File: config.mk
export PLATFORM = ihp-sg13g2
export DESIGN_NAME = pipe_stall_responder
export DESIGN_NICKNAME = d
export VERILOG_FILES = /design/src/rtl/pipe_stall_responder.sv
export SDC_FILE = /design/constraint.sdc
export NUM_CORES = 1
export LEC_CHECK = 0
export ABC_AREA = 1
export BUFFER_PORTS_ARGS = -buffer_cell sg13g2_buf_2
export CORE_MARGIN = 24
export CORE_UTILIZATION = 40
export DETAILED_ROUTE_END_ITERATION = 8
export GPL_TIMING_DRIVEN = 0
export PLACE_DENSITY = 0.77
export REMOVE_ABC_BUFFERS = 1
export SETUP_SLACK_MARGIN = 0.5
export SLEW_MARGIN = 5
export SYNTH_ARGS = -nofsm -noshare
export SYNTH_HDL_FRONTEND = slang
export SYNTH_SLANG_ARGS = --single-unit
File: constraint.sdc
create_clock -name clk -period 2.5 [get_ports clk]
set_input_delay 0.5 -clock clk [delete_from_list [all_inputs] [get_ports clk]]
set_output_delay 0.5 -clock clk [all_outputs]
set_load 0.005 [all_outputs]
File: src/rtl/pipe_stall_responder.sv
// pipe_stall_responder: consumer side of the hazard-detection interface.
// Owns the fetch PC, the IF/ID register and the ID/EX bubble request, and
// turns load-use and branch stall requests into bounded PC/IF/ID holds.
// Optional feature macro: STALL_STATS_EN enables the saturating stall
// counters; without it both counter ports are tied to zero.
module pipe_stall_responder #(
  parameter int              XLEN     = 32,
  parameter logic [XLEN-1:0] RESET_PC = '0
) (
  input  logic            clk,
  input  logic            reset,
  input  logic            stall_load,
  input  logic            branch_dec,
  input  logic            branch_resolve,
  input  logic            branch_taken,
  input  logic [XLEN-1:0] branch_target,
  input  logic [31:0]     instr_in,
  output logic [XLEN-1:0] pc_out,
  output logic [31:0]     if_id_instr,
  output logic [XLEN-1:0] if_id_pc,
  output logic            if_id_valid,
  output logic            id_ex_bubble,
  output logic            misalign,
  output logic [15:0]     load_stall_cnt,
  output logic [15:0]     branch_stall_cnt
);

  localparam logic [31:0] NOP_INSTR = 32'h0000_0013;

  typedef enum logic [1:0] {
    RUN       = 2'd0,
    LOAD_HOLD = 2'd1,
    BR_WAIT   = 2'd2
  } state_t;

  state_t          state_reg;
  logic [XLEN-1:0] pc_reg;
  logic [31:0]     if_id_instr_reg;
  logic [XLEN-1:0] if_id_pc_reg;
  logic            if_id_valid_reg;
  logic            misalign_reg;
  // Set once a load request has been served and held until the request
  // drops, so a request that stays asserted cannot re-trigger the stall.
  logic            stale_reg;

  logic load_accept;
  logic branch_squash;

  // Request acceptance is decided combinationally so the bubble shows up in
  // the same cycle the load-use hazard is reported.
  assign load_accept   = (state_reg == RUN) && stall_load && !stale_reg;
  assign branch_squash = (state_reg == RUN) && !load_accept && branch_dec && if_id_valid_reg;
  assign id_ex_bubble  = load_accept;

  assign pc_out      = pc_reg;
  assign if_id_instr = if_id_instr_reg;
  assign if_id_pc    = if_id_pc_reg;
  assign if_id_valid = if_id_valid_reg;
  assign misalign    = misalign_reg;

  // Stall FSM: sequences PC and IF/ID updates for RUN, LOAD_HOLD and BR_WAIT.
  always_ff @(posedge clk) begin
    if (reset) begin
      state_reg       <= RUN;
      pc_reg          <= RESET_PC;
      if_id_instr_reg <= NOP_INSTR;
      if_id_pc_reg    <= '0;
      if_id_valid_reg <= 1'b0;
      misalign_reg    <= 1'b0;
      stale_reg       <= 1'b0;
    end else begin
      misalign_reg <= 1'b0;
      stale_reg    <= stall_load && (stale_reg || load_accept);
      case (state_reg)
        RUN: begin
          if (load_accept) begin
            // PC and IF/ID hold while the bubble goes down the pipe.
            state_reg <= LOAD_HOLD;
          end else if (branch_squash) begin
            // pc_reg already points at the fall-through; drop the shadow fetch.
            if_id_valid_reg <= 1'b0;
            state_reg       <= BR_WAIT;
          end else begin
            pc_reg          <= pc_reg + XLEN'(4);
            if_id_instr_reg <= instr_in;
            if_id_pc_reg    <= pc_reg;
            if_id_valid_reg <= 1'b1;
          end
        end
        LOAD_HOLD: begin
          pc_reg          <= pc_reg + XLEN'(4);
          if_id_instr_reg <= instr_in;
          if_id_pc_reg    <= pc_reg;
          if_id_valid_reg <= 1'b1;
          state_reg       <= RUN;
        end
        BR_WAIT: begin
          if_id_valid_reg <= 1'b0;
          if (branch_resolve) begin
            if (branch_taken) begin
              pc_reg       <= {branch_target[XLEN-1:2], 2'b00};
              misalign_reg <= |branch_target[1:0];
            end
            state_reg <= RUN;
          end
        end
        default: state_reg <= RUN;
      endcase
    end
  end

`ifdef STALL_STATS_EN
  logic [15:0] load_cnt_reg;
  logic [15:0] branch_cnt_reg;

  // Saturating stall statistics; the branch count includes the squash cycle.
  always_ff @(posedge clk) begin
    if (reset) begin
      load_cnt_reg   <= '0;
      branch_cnt_reg <= '0;
    end else begin
      if (load_accept && (load_cnt_reg != 16'hFFFF))
        load_cnt_reg <= load_cnt_reg + 16'd1;
      if ((branch_squash || (state_reg == BR_WAIT)) && (branch_cnt_reg != 16'hFFFF))
        branch_cnt_reg <= branch_cnt_reg + 16'd1;
    end
  end

  assign load_stall_cnt   = load_cnt_reg;
  assign branch_stall_cnt = branch_cnt_reg;
`else
  assign load_stall_cnt   = 16'd0;
  assign branch_stall_cnt = 16'd0;
`endif

endmodule

Yosys cells after proc, flatten, opt, wreduce, memory -nomap -nowiden
Cells that the tools add are included.

Input port bits: 70. Bits in registers: 101. Output and inout bits: 131.

Equality and inequality tests: 7. Add/sub/neg operators: 1. Reduce and logical (&&, ||, !) cells: 18. Bitwise operators: 3. Muxes and demuxes: 18.

Operators by type and width (count): two-way mux 32 bit (8); one-hot mux 32 bit (2 select lines) (2); one-hot mux 32 bit (3 select lines) (1); adder 32 x 3 -> 32 bit, second input constant (1); != test 2 bit, second input constant (4); logical AND 1 bit (6); two-way mux 2 bit (3); AND reduction 5 bit (1); one-hot mux 2 bit (2 select lines) (1); AND reduction 2 bit (2); OR reduction 4 bit (1); != test 3 bit, second input constant (1); NOT 1 bit (3); one-hot mux 1 bit (3 select lines) (1); AND reduction 3 bit (1); nonzero test 3 bit (1); == test 2 x 1 -> 1 bit, second input constant (1); == test 2 bit, second input constant (1); zero test 1 bit (2); zero test 2 bit (1); two-way mux 1 bit (2); nonzero test 2 bit (1); OR reduction 2 bit (1); logical OR 1 bit (1).

Logic depth before layout (Yosys ltp)
Gate-level depths: netlist of run 1.

Depth in word-level cells: 10. Mapped depth: 15.

Worst setup path after synthesis of run 1
Ideal clock, no wire load.

Kind: reg2reg. Start: reg pc_reg[3] (netlist: pc_out[3]). End: reg pc_reg[30] (netlist: pc_out[30]). Library setup time: 0.126 ns. Path slack: 0.301 ns. Arrival time: 2.073 ns. Stages on the path, launching flop included: 14. Clock period less this slack: 2.199 ns. Cell sequence: dfrbpq_1 > nand2_2 > nor3_2 > nand4_1 > nor3_2 > nand4_1 > nor3_2 > nand4_1 > nor3_2 > nand4_1 > nor3_2 > xor2_1 > o21ai_1 > a21oi_1.

Cells in the longest elaborated chain, start to end: 4.

RTL lines: start, declared (line 37) `logic [XLEN-1:0] pc_reg;`; start signal, assigned (line 84) `pc_reg <= pc_reg + XLEN'(4);`; start signal, assigned (line 91) `pc_reg <= pc_reg + XLEN'(4);`; start signal, assigned (line 101) `pc_reg <= {branch_target[XLEN-1:2], 2'b00};`; adder 32 x 3 -> 32 bit * (line 84, 91); two-way mux 32 bit (line 79) `end else if (branch_squash) begin`; two-way mux 32 bit (line 76) `if (load_accept) begin`; one-hot mux 32 bit (3 select lines) * (line 74) `case (state_reg)`.

Every way passes the cells marked *; elsewhere a longest branch is shown, timed or not. The select of a mux whose other input is x is not followed. A chain may end at the register's enable or synchronous reset.

Final worst setup path of run 1
Start: reg pc_reg[3] (netlist: pc_out[3]). End: reg pc_reg[5] (netlist: pc_out[5]).

Same word-level chain as after synthesis.

==> impl_metrics.tcl, run 1 <==
set metrics [dict create \
    n_tap_cell 0 \
    worst_pin_slew_ps 256 \
    ant_nets 0 \
    run_status "finished with violations" \
    path_class "reg -> reg" \
    crit_top_cell "buf_1" \
    synth_common_cells "a21oi_1, dfrbpq_1, o21ai_1" \
    syn_area_um2 8670 \
    ys_seq_area_share_pct 54.8 \
    overflow 0 \
    largest_register_ffs 32 \
    timing.fmax_mhz 431 \
    drc_errors 0 \
    io_pins 201 \
    grt_first_pass_wirelength_um 36300 \
    insertion_delay_ps 300 \
    syn_inst 568 \
    synth_top_area_cell "dfrbpq_1" \
    routedWlPerCell_um 25.9 \
    numClockSinks 97 \
    drt-vias-per-instance 5.04 \
    p_leak_nw 599 \
    hp-class "reg -> reg" \
    drtPass1Iterations 4 \
    fillers 1191 \
    initial_utilization_pct 41.1 \
    crit_slowest_cell "dfrbpq_2" \
    fp.dieW_um 195 \
    power.density_nw_per_um2 343 \
    switching_share_pct 19.7 \
    port_buffers 164 \
    setup_viol 0 \
    synth_seq_cells 97 \
    required_ps 2680 \
    place_hpwl_um 19000 \
    rsz0062_at_grt "yes" \
    synth.distinct_cells 25 \
    sequentialPowerShare_pct 54.1 \
    switchingPower_w 0.000851 \
    start_kind "flop" \
    yosysMostFrequentCell "a21oi_1" \
    slowest_delay_ps 190 \
    relSlewSlack_pct 89.8 \
    grt_pass1_vias 4894 \
    cts_tree "built" \
    fin_skew_ps 4.09 \
    gp_congestion 0.601 \
    htreeDepth 4 \
    n_antenna_cell 0 \
    cts_inserted_buffers 17 \
    routed_wl_um 24600 \
    rr_worst_depth 31 \
    grt_usage_pct 8.52 \
    dieArea_um2 38100 \
    antenna_found_initial 0 \
    period_needed_ps 2320 \
    worstHoldPathCells 2 \
    violations "fanout limit" \
    synthToLayoutAreaGrowth_pct 45.4 \
    preCtsSetupSlack_ps -384 \
    nNetsFinal 1008 \
    grt_max_degree 17 \
    slew_violations 0 \
    worst_slack_ps 182 \
    drt_iter0_drc 293 \
    num_vias 4795 \
    clkTransAtPathRegs_ps 30 \
    crit_fanout 3 \
    ys.warnings.count 1 \
    ys.flop_type "dfrbpq_1" \
    drive_gt1_share_pct 26.0 \
    die_y_um 195 \
    cts_root_buf "buf_8" \
    synth.area.top_cells "dfrbpq_1, a21oi_1, o21ai_1" \
    drv_cap 0 \
    fp.coreArea_um2 21100 \
    syn_avg_cell_area_um2 15.3 \
    power.share.clock_pct 34.0 \
    clockBufferDepth 2 \
    intPower_w 0.00347 \
    finalCritPeriodShare_pct 92.7 \
    arrival_ps 2500 \
    fin_util_pct 59.7 \
    comb_power_share_pct 11.9 \
    yosysTopAreaCellShare_pct 54.8 \
    ir_drop_mv 6.30 \
    fp-row-count 38 \
    finalHoldViolCount 0 \
    finalNonFillerCells 951 \
    numPlacedInstances 846 \
    endpoint_kind "flop" \
    drv_fanout 1 \
    finalSetupTns_ps 0 \
]
[layout make-up]
cell class / instances / area (um2) / share of cell area (%)
Clock inverter: 15 / 81.6 / 0.648
Sequential cell: 97 / 4760 / 37.8
Inverter: 82 / 459 / 3.64
Timing Repair Buffer: 292 / 2520 / 20.0
Clock buffer: 17 / 749 / 5.95
Tie cell: 133 / 965 / 7.66
Multi-Input combinational cell: 315 / 3070 / 24.3
[layer usage]
| layer | part of all wire (%) | track usage [%] | vias to the layer above | routed length [um] |
|---|---|---|---|---|
| Metal1 | - | - | 2551 | - |
| Metal2 | 51 | 20.6 | 2136 | 12600 |
| Metal3 | 45 | 13.9 | 108 | 11100 |
| Metal4 | 3.3 | 0.241 | 0 | 813 |
| Metal5 | 0 | 0 | - | 0 |
[power groups by stage]
stage | clock [W] | combinational [W] | sequential, W
2_1_floorplan | 0 | 0.000214 | 0.00235
3_3_place_gp | 0 | 0.000453 | 0.00235
3_5_place_dp | 0 | 0.000480 | 0.00235
4_1_cts | 0.00149 | 0.000496 | 0.00234
5_1_grt | 0.00155 | 0.000584 | 0.00235
6_report | 0.00147 | 0.000514 | 0.00234
[cells by family after synthesis]
kind of cell           after synthesis  synth area share, %
buffers and inverters              154                 11.2
AND/OR/NAND/NOR                     85                 8.35
AO/OA/AOI/OAI                      222                 24.1
XOR/XNOR                             8                 1.34
other                                2                0.167
flip-flops                          97                 54.8
[cells in the final DEF, fill, tap and decap left out, drive strengths merged, types with 12 or more instances in the layout]
master,synthesis,routed
tielo,1,36
nor2,12,12
o21ai,95,95
buf,72,309
dfrbpq,97,97
a21o,12,12
inv,82,97
nand2,44,44
a21oi,108,108
tiehi,1,97
[worst max-delay path, delay by kind of cell (launching register included)]
| kind | cells | cell delay [ps] |
|---|---|---|
| buf+inv | 24 | 1550 |
| flops | 1 | 190 |
| compound gates | 3 | 220 |
| simple gates | 4 | 230 |
[path summary, 6_finish.rpt]
check	startpoint	to	slack, ps
worst min register to register	if_id_pc[7]	if_id_pc[7]	280
worst min-delay path	if_id_pc[7]	if_id_pc[7]	280
worst max-delay path	pc_out[3]	pc_out[5]	180
worst max register to register	pc_out[3]	pc_out[5]	180
[through the flow]
step | area (um2) | hold WS [ps] | power, W
4_1_cts | 12300 | 287 | 0.00432
6_report | 12600 | 284 | 0.00432
5_1_grt | 12600 | 299 | 0.00448
2_1_floorplan | 9100 | 275 | 0.00256
3_3_place_gp | 10600 | 276 | 0.00280
3_5_place_dp | 11000 | 278 | 0.00283
[timing repair]
| item | 4_1_cts | 5_1_grt |
|---|---|---|
| pin swaps | 11 | 22 |
| gates cloned | 0 | 0 |
| setup endpoints to repair | 27 | 39 |
| setup buffers | 61 | 12 |
| resized for setup | 8 | 53 |
| hold buffers | 0 | 0 |
(Power assumes the default switching activity.)
==> run 2, diff against run 1 <==
--- a/config.mk
+++ b/config.mk
@@ -7,14 +7,14 @@
 export LEC_CHECK = 0
 export ABC_AREA = 1
 export BUFFER_PORTS_ARGS = -buffer_cell sg13g2_buf_2
-export CORE_MARGIN = 24
+export CORE_MARGIN = 20
 export CORE_UTILIZATION = 40
 export DETAILED_ROUTE_END_ITERATION = 8
 export GPL_TIMING_DRIVEN = 0
 export PLACE_DENSITY = 0.77
 export REMOVE_ABC_BUFFERS = 1
 export SETUP_SLACK_MARGIN = 0.5
-export SLEW_MARGIN = 5
+export SLEW_MARGIN = 40
 export SYNTH_ARGS = -nofsm -noshare
 export SYNTH_HDL_FRONTEND = slang
 export SYNTH_SLANG_ARGS = --single-unit
==> run 2 against run 1 <==
  * Flip-flop and latch count did not move
  * Register-to-register slack improved by 160 ps
  * The run still ends with fanout limit unresolved
  * Clock power barely moved
  * Non-clock buffer count fell by 26
  * First-iteration DRC count fell by 15%
  * Worst hold slack improved by 0.82 ps
  * Power rose by 0.13%
  * Via count fell by 2.0%
  * Cell count fell by 2.7%
  * Sequential power barely moved
  * Count of clock-buffer cells in the layout did not move
  * Cell area fell by 2.9%
  * Largest power group unchanged
==> impl_metrics.tcl, run 2 (synthesis gave the netlist of run 1 again) <==
set metrics [dict create \
    min-delay-start "if_id_instr[10]" \
    initial_utilization_pct 41.1 \
    worst_slack_ps 341 \
    cts_root_buf "buf_8" \
    intPower_w 0.00347 \
    fp-row-count 38 \
    ant_nets 0 \
    drt-vias-per-instance 5.08 \
    period_needed_ps 2160 \
    num_vias 4697 \
    start_kind "flop" \
    min_to "if_id_instr[10]" \
    htreeDepth 4 \
    sequentialPowerShare_pct 54.0 \
    rsz0062_at_grt "yes" \
    fillers 1215 \
    grt_usage_pct 8.85 \
    finalHoldViolCount 0 \
    total_power_w 0.00433 \
    drtPass1Iterations 5 \
    switching_share_pct 19.7 \
    drt_iter0_drc 250 \
    place_hpwl_um 18600 \
    antenna_found_initial 0 \
    r2r_end "pc_out[5]" \
    worstHoldPathCells 2 \
    switchingPower_w 0.000853 \
    drc_errors 0 \
    crit_fanout 3 \
    endpoint_kind "flop" \
    wl_metal3_um 10600 \
    wl_metal4_um 602 \
    fin_skew_ps 2.70 \
    power.share.clock_pct 33.8 \
    run_status "finished with violations" \
    clkTransAtPathRegs_ps 30 \
    holdBufCountCts 0 \
    metal2_length_um 12500 \
    grt_first_pass_wirelength_um 35000 \
    synthToLayoutAreaGrowth_pct 41.2 \
    hp-class "reg -> reg" \
    rr_worst_depth 27 \
    routed_wl_um 23700 \
    relSlewSlack_pct 90.8 \
    drv_fanout 1 \
    fin_area_um2 12200 \
    timing.fmax_mhz 463 \
    slew_violations 0 \
    ir_drop_mv 4.77 \
    fp.coreArea_um2 21100 \
    n_antenna_cell 0 \
    arrival_ps 2330 \
    port_buffers 164 \
    comb_power_share_pct 12.2 \
    worst_pin_slew_ps 231 \
    preCtsSetupSlack_ps -330 \
    overflow 0 \
    largest_register_ffs 32 \
    finalSetupTns_ps 0 \
    finalCritPeriodShare_pct 86.4 \
    path_class "reg -> reg" \
    grt_max_degree 17 \
    final_common_cell "buf_2" \
    final_cell_mix "buf_2, a21oi_1, tiehi" \
    grt_pass1_vias 4778 \
    clockBufferDepth 2 \
    multi_input_area_um2 2960 \
    dpl_cell_area_um2 11000 \
    nNetsFinal 982 \
    p_leak_nw 614 \
    die_y_um 187 \
    drive_gt1_share_pct 22.8 \
    routedWlPerCell_um 25.7 \
    dieArea_um2 35000 \
    cts_inserted_buffers 17 \
    insertion_delay_ps 290 \
    setup_viol 0 \
    io_pins 201 \
    rrSetupSlack_ps 340 \
    cts_tree "built" \
    reg2reg_from "pc_out[5]" \
    gp_congestion 0.572 \
    seq_area_um2 4760 \
    n_tap_cell 0 \
    drv_cap 0 \
    power.density_nw_per_um2 354 \
    fp.dieW_um 187 \
    violations "fanout limit" \
    numClockSinks 97 \
    required_ps 2670 \
]
run 2: changes by cell type in the layout (fill, tap and decap cells not counted), moves of 3 or more:
cell	change
a21oi_1	+15
inv_2	-4
nand2_1	+3
buf_1	-13
nand2_2	-3
a21oi_2	-15
buf_2	-8
buf_8	-3
run 2: power groups by stage:
stage	Clock (W)	Sequential, W	Combinational, W
global placement	0	0.00235	0.000448
CTS	0.00148	0.00234	0.000494
detailed placement	0	0.00235	0.000484
global route	0.00154	0.00235	0.000595
floorplan	0	0.00235	0.000214
finish	0.00146	0.00234	0.000528
run 2: how the worst max path moves through the flow:
stage          slack (ps)        endpoint  cells after the start  startpoint
3_3_place_gp        -2240  if_id_instr[1]                      9  stall_load
2_1_floorplan        -960  if_id_instr[0]                      8  stall_load
6_report              340       pc_out[5]                     27   pc_out[5]
4_1_cts               200      pc_out[31]                     16   pc_out[3]
3_5_place_dp         -330      pc_out[31]                     14   pc_out[3]
5_1_grt               180       pc_out[5]                     27   pc_out[5]
run 2: repair_timing:
item                                    CTS  global route
setup buffers                            17            30
resized for setup                        11            13
gates cloned                              0             0
pin swaps                                13            12
endpoints found under the setup margin   24            37
run 2: worst max-delay path, stage by stage (launching register included):
cell and delay, ps:
dfrbpq_2 210, buf_1 90, buf_1 80, buf_1 70, buf_1 70, buf_1 70, buf_1 70, buf_1 60
buf_1 60, buf_1 70, buf_1 60, buf_1 60, buf_1 70, buf_1 60, buf_1 70, buf_1 70
buf_1 70, buf_1 70, buf_1 70, buf_1 60, buf_1 70, buf_1 70, buf_1 70, nor2_1 50
nor3_2 70, a21oi_1 50, a21o_1 140, a21oi_2 50
run 2: routing by layer:
metal	vias to the layer above	share of wire [%]	global-route usage (%)
Metal1	2495	-	-
Metal2	2106	53	21.4
Metal3	92	45	14.5
Metal4	4	2.5	0.240
Metal5	-	0.15	0
run 2: metrics by stage:
stage	cells	utilization [%]	hold WS (ps)
2_1_floorplan	627	-	275
3_3_place_gp	791	50.2	276
3_5_place_dp	846	52.1	277
4_1_cts	895	56.8	286
5_1_grt	925	58.0	301
6_report	925	58.0	285
run 2: final cells by class:
class                      instances  share of cell area, %
multi-input combinational        315                   24.2
clock inverter                    15                  0.667
inverter                          82                   3.78
clock buffer                      17                   6.12
tie                              133                   7.89
timing repair buffer             266                   18.4
sequential                        97                   38.9
==> run 3, diff against run 2 <==
--- a/config.mk
+++ b/config.mk
@@ -12,6 +12,7 @@
 export DETAILED_ROUTE_END_ITERATION = 8
 export GPL_TIMING_DRIVEN = 0
 export PLACE_DENSITY = 0.77
+export RECOVER_POWER = 100
 export REMOVE_ABC_BUFFERS = 1
 export SETUP_SLACK_MARGIN = 0.5
 export SLEW_MARGIN = 40
==> run 3 against run 2 <==
  * The run still ends with fanout limit unresolved
  * Non-clock buffer count is the same
  * Via count grew 0.53%
  * Combinational power shrank 6.1%
  * Cell count is the same
  * Critical endpoint is now pc_out[29]
  * Largest cell class unchanged
  * Largest power group unchanged
==> impl_metrics.tcl, run 3 (synthesis gave the netlist of run 1 again) <==
set metrics [dict create \
    n_antenna_cell 0 \
    crit_top_cell "nand4_1" \
    htreeDepth 4 \
    cpLargestDelayFamily "simple AND/OR/NAND/NOR gates" \
    dieArea_um2 35000 \
    routed_wl_um 23600 \
    n_tap_cell 0 \
    numPlacedInstances 846 \
    ant_nets 0 \
    fin_skew_ps 3.50 \
    start_kind "flop" \
    clockBufferDepth 2 \
    switchingPower_w 0.000847 \
    crit_chain "inv_4 -> nor3_2 -> nand4_1 -> nor3_1 -> nand4_1 -> buf_2 -> nor3_2 -> nand4_1 -> buf_2 -> nor3_2 -> nand4_1 -> buf_4 -> buf_1 -> inv_4 -> a21oi_1 -> o21ai_1 -> nand2b_1 -> a21oi_1" \
    endpoint_kind "flop" \
    relSlewSlack_pct 86.5 \
    numClockSinks 97 \
    hp-class "reg -> reg" \
    path_class "reg -> reg" \
    crit_fanout 4 \
    arrival_ps 2360 \
    drive_gt1_share_pct 11.5 \
    grt_max_degree 17 \
    gp_congestion 0.572 \
    fp.coreArea_um2 21100 \
    slowest_delay_ps 220 \
    min-delay-start "if_id_instr[11]" \
    finalCritPeriodShare_pct 87.8 \
    place_hpwl_um 18600 \
    crit_slowest_cell "dfrbpq_1" \
    path_buf_inv 6 \
    crit_start "pc_out[4]" \
    finalSetupTns_ps 0 \
    grt_pass1_vias 4778 \
    total_power_w 0.00429 \
    largest_register_ffs 32 \
    ir_drop_mv 4.77 \
    grt_usage_pct 8.85 \
    rrSetupSlack_ps 310 \
    routedWlPerCell_um 25.6 \
    fillers 1275 \
    final_common_cell "buf_1" \
    holdBufCountCts 0 \
    reg2reg_from "pc_out[4]" \
    setup_viol 0 \
    nNetsFinal 982 \
    intPower_w 0.00344 \
    fp-row-count 38 \
    cts_tree "built" \
    run_status "finished with violations" \
    drtPass1Iterations 4 \
    clkTransAtPathRegs_ps 30 \
    sequentialPowerShare_pct 54.4 \
    synthToLayoutAreaGrowth_pct 38.8 \
    grt_first_pass_wirelength_um 35000 \
    overflow 0 \
    cts_inserted_buffers 17 \
    insertion_delay_ps 290 \
    drc_errors 0 \
    finalNonFillerCells 925 \
    antenna_found_initial 0 \
    io_pins 201 \
    initial_utilization_pct 41.1 \
    drv_fanout 1 \
    comb_power_share_pct 11.6 \
    drt-vias-per-instance 5.10 \
    port_buffers 164 \
    required_ps 2660 \
    power.density_nw_per_um2 356 \
    finalHoldViolCount 0 \
    power.share.clock_pct 34.0 \
    fp.dieW_um 187 \
    slew_violations 0 \
    p_leak_nw 611 \
    rsz0062_at_grt "yes" \
    drt_iter0_drc 211 \
    cts_root_buf "buf_8" \
    period_needed_ps 2190 \
    worst_pin_slew_ps 339 \
    violations "fanout limit" \
    switching_share_pct 19.8 \
    drv_cap 0 \
    final_cell_mix "buf_1, a21oi_1, tiehi" \
    num_vias 4722 \
    timing.fmax_mhz 456 \
    die_y_um 187 \
]
==> run 3: cell types whose count changed in the layout (fill, tap and decap cells not counted) <==
cell      previous run  this run
dfrbpq_1            93        94
dfrbpq_2             4         3
nor3_1               2         3
nor4_1               0         1
nor3_2               6         5
nor2_2               1         0
buf_2              175        74
nor2_1              11        12
nor4_2               1         0
buf_1               90       191
==> run 3: final timing paths <==
path,end,cells past startpoint
max reg2reg,pc_out[29],18
max,pc_out[29],18
min reg2reg,if_id_instr[11],2
min,if_id_instr[11],2
==> run 3: repair_timing <==
| item | CTS | global route |
|---|---|---|
| resized for setup | 11 | 13 |
| setup endpoints to repair | 24 | 37 |
| pin swaps | 13 | 12 |
| setup buffers | 17 | 30 |
==> run 3: worst min-delay path, delay by kind of cell (launching register included) <==
kind,cells,cell delay [ps]
AO/OA/AOI/OAI,1,50
buffers and inverters,1,30
flip-flops,1,170
==> run 3: stage by stage <==
stage          utilization (%)  hold slack [ps]  area (um2)  setup WS (ps)
3_5_place_dp              52.1              277       11000           -330
2_1_floorplan                -              275        9100           -957
5_1_grt                   57.0              296       12000           94.9
6_report                  57.0              283       12000            306
3_3_place_gp              50.2              276       10600          -2240
4_1_cts                   56.8              286       12000            201
==> run 3: cell type report <==
cell class / count / area [um2] / area share, %
clock buffer: 17 / 749 / 6.23
clock inverter: 15 / 81.6 / 0.679
timing repair buffer: 266 / 2070 / 17.2
tie: 133 / 965 / 8.02
multi-input combinational: 315 / 2940 / 24.5
sequential: 97 / 4760 / 39.5
inverter: 82 / 463 / 3.85
==> run 3: power by group through the flow <==
stage	sequential (W)	clock [W]	combinational, W
floorplan	0.00235	0	0.000214
global placement	0.00235	0	0.000448
detailed placement	0.00235	0	0.000484
CTS	0.00234	0.00148	0.000494
global route	0.00234	0.00154	0.000564
finish	0.00233	0.00146	0.000496
==> run 3: metal layers <==
| metal | track usage, % | up-vias | wire [um] | share of wire (%) |
|---|---|---|---|---|
| Metal1 | - | 2498 | - | - |
| Metal2 | 21.4 | 2107 | 12400 | 52 |
| Metal3 | 14.5 | 115 | 10600 | 45 |
| Metal4 | 0.240 | 2 | 667 | 2.8 |
| Metal5 | 0 | - | 7 | 0.030 |
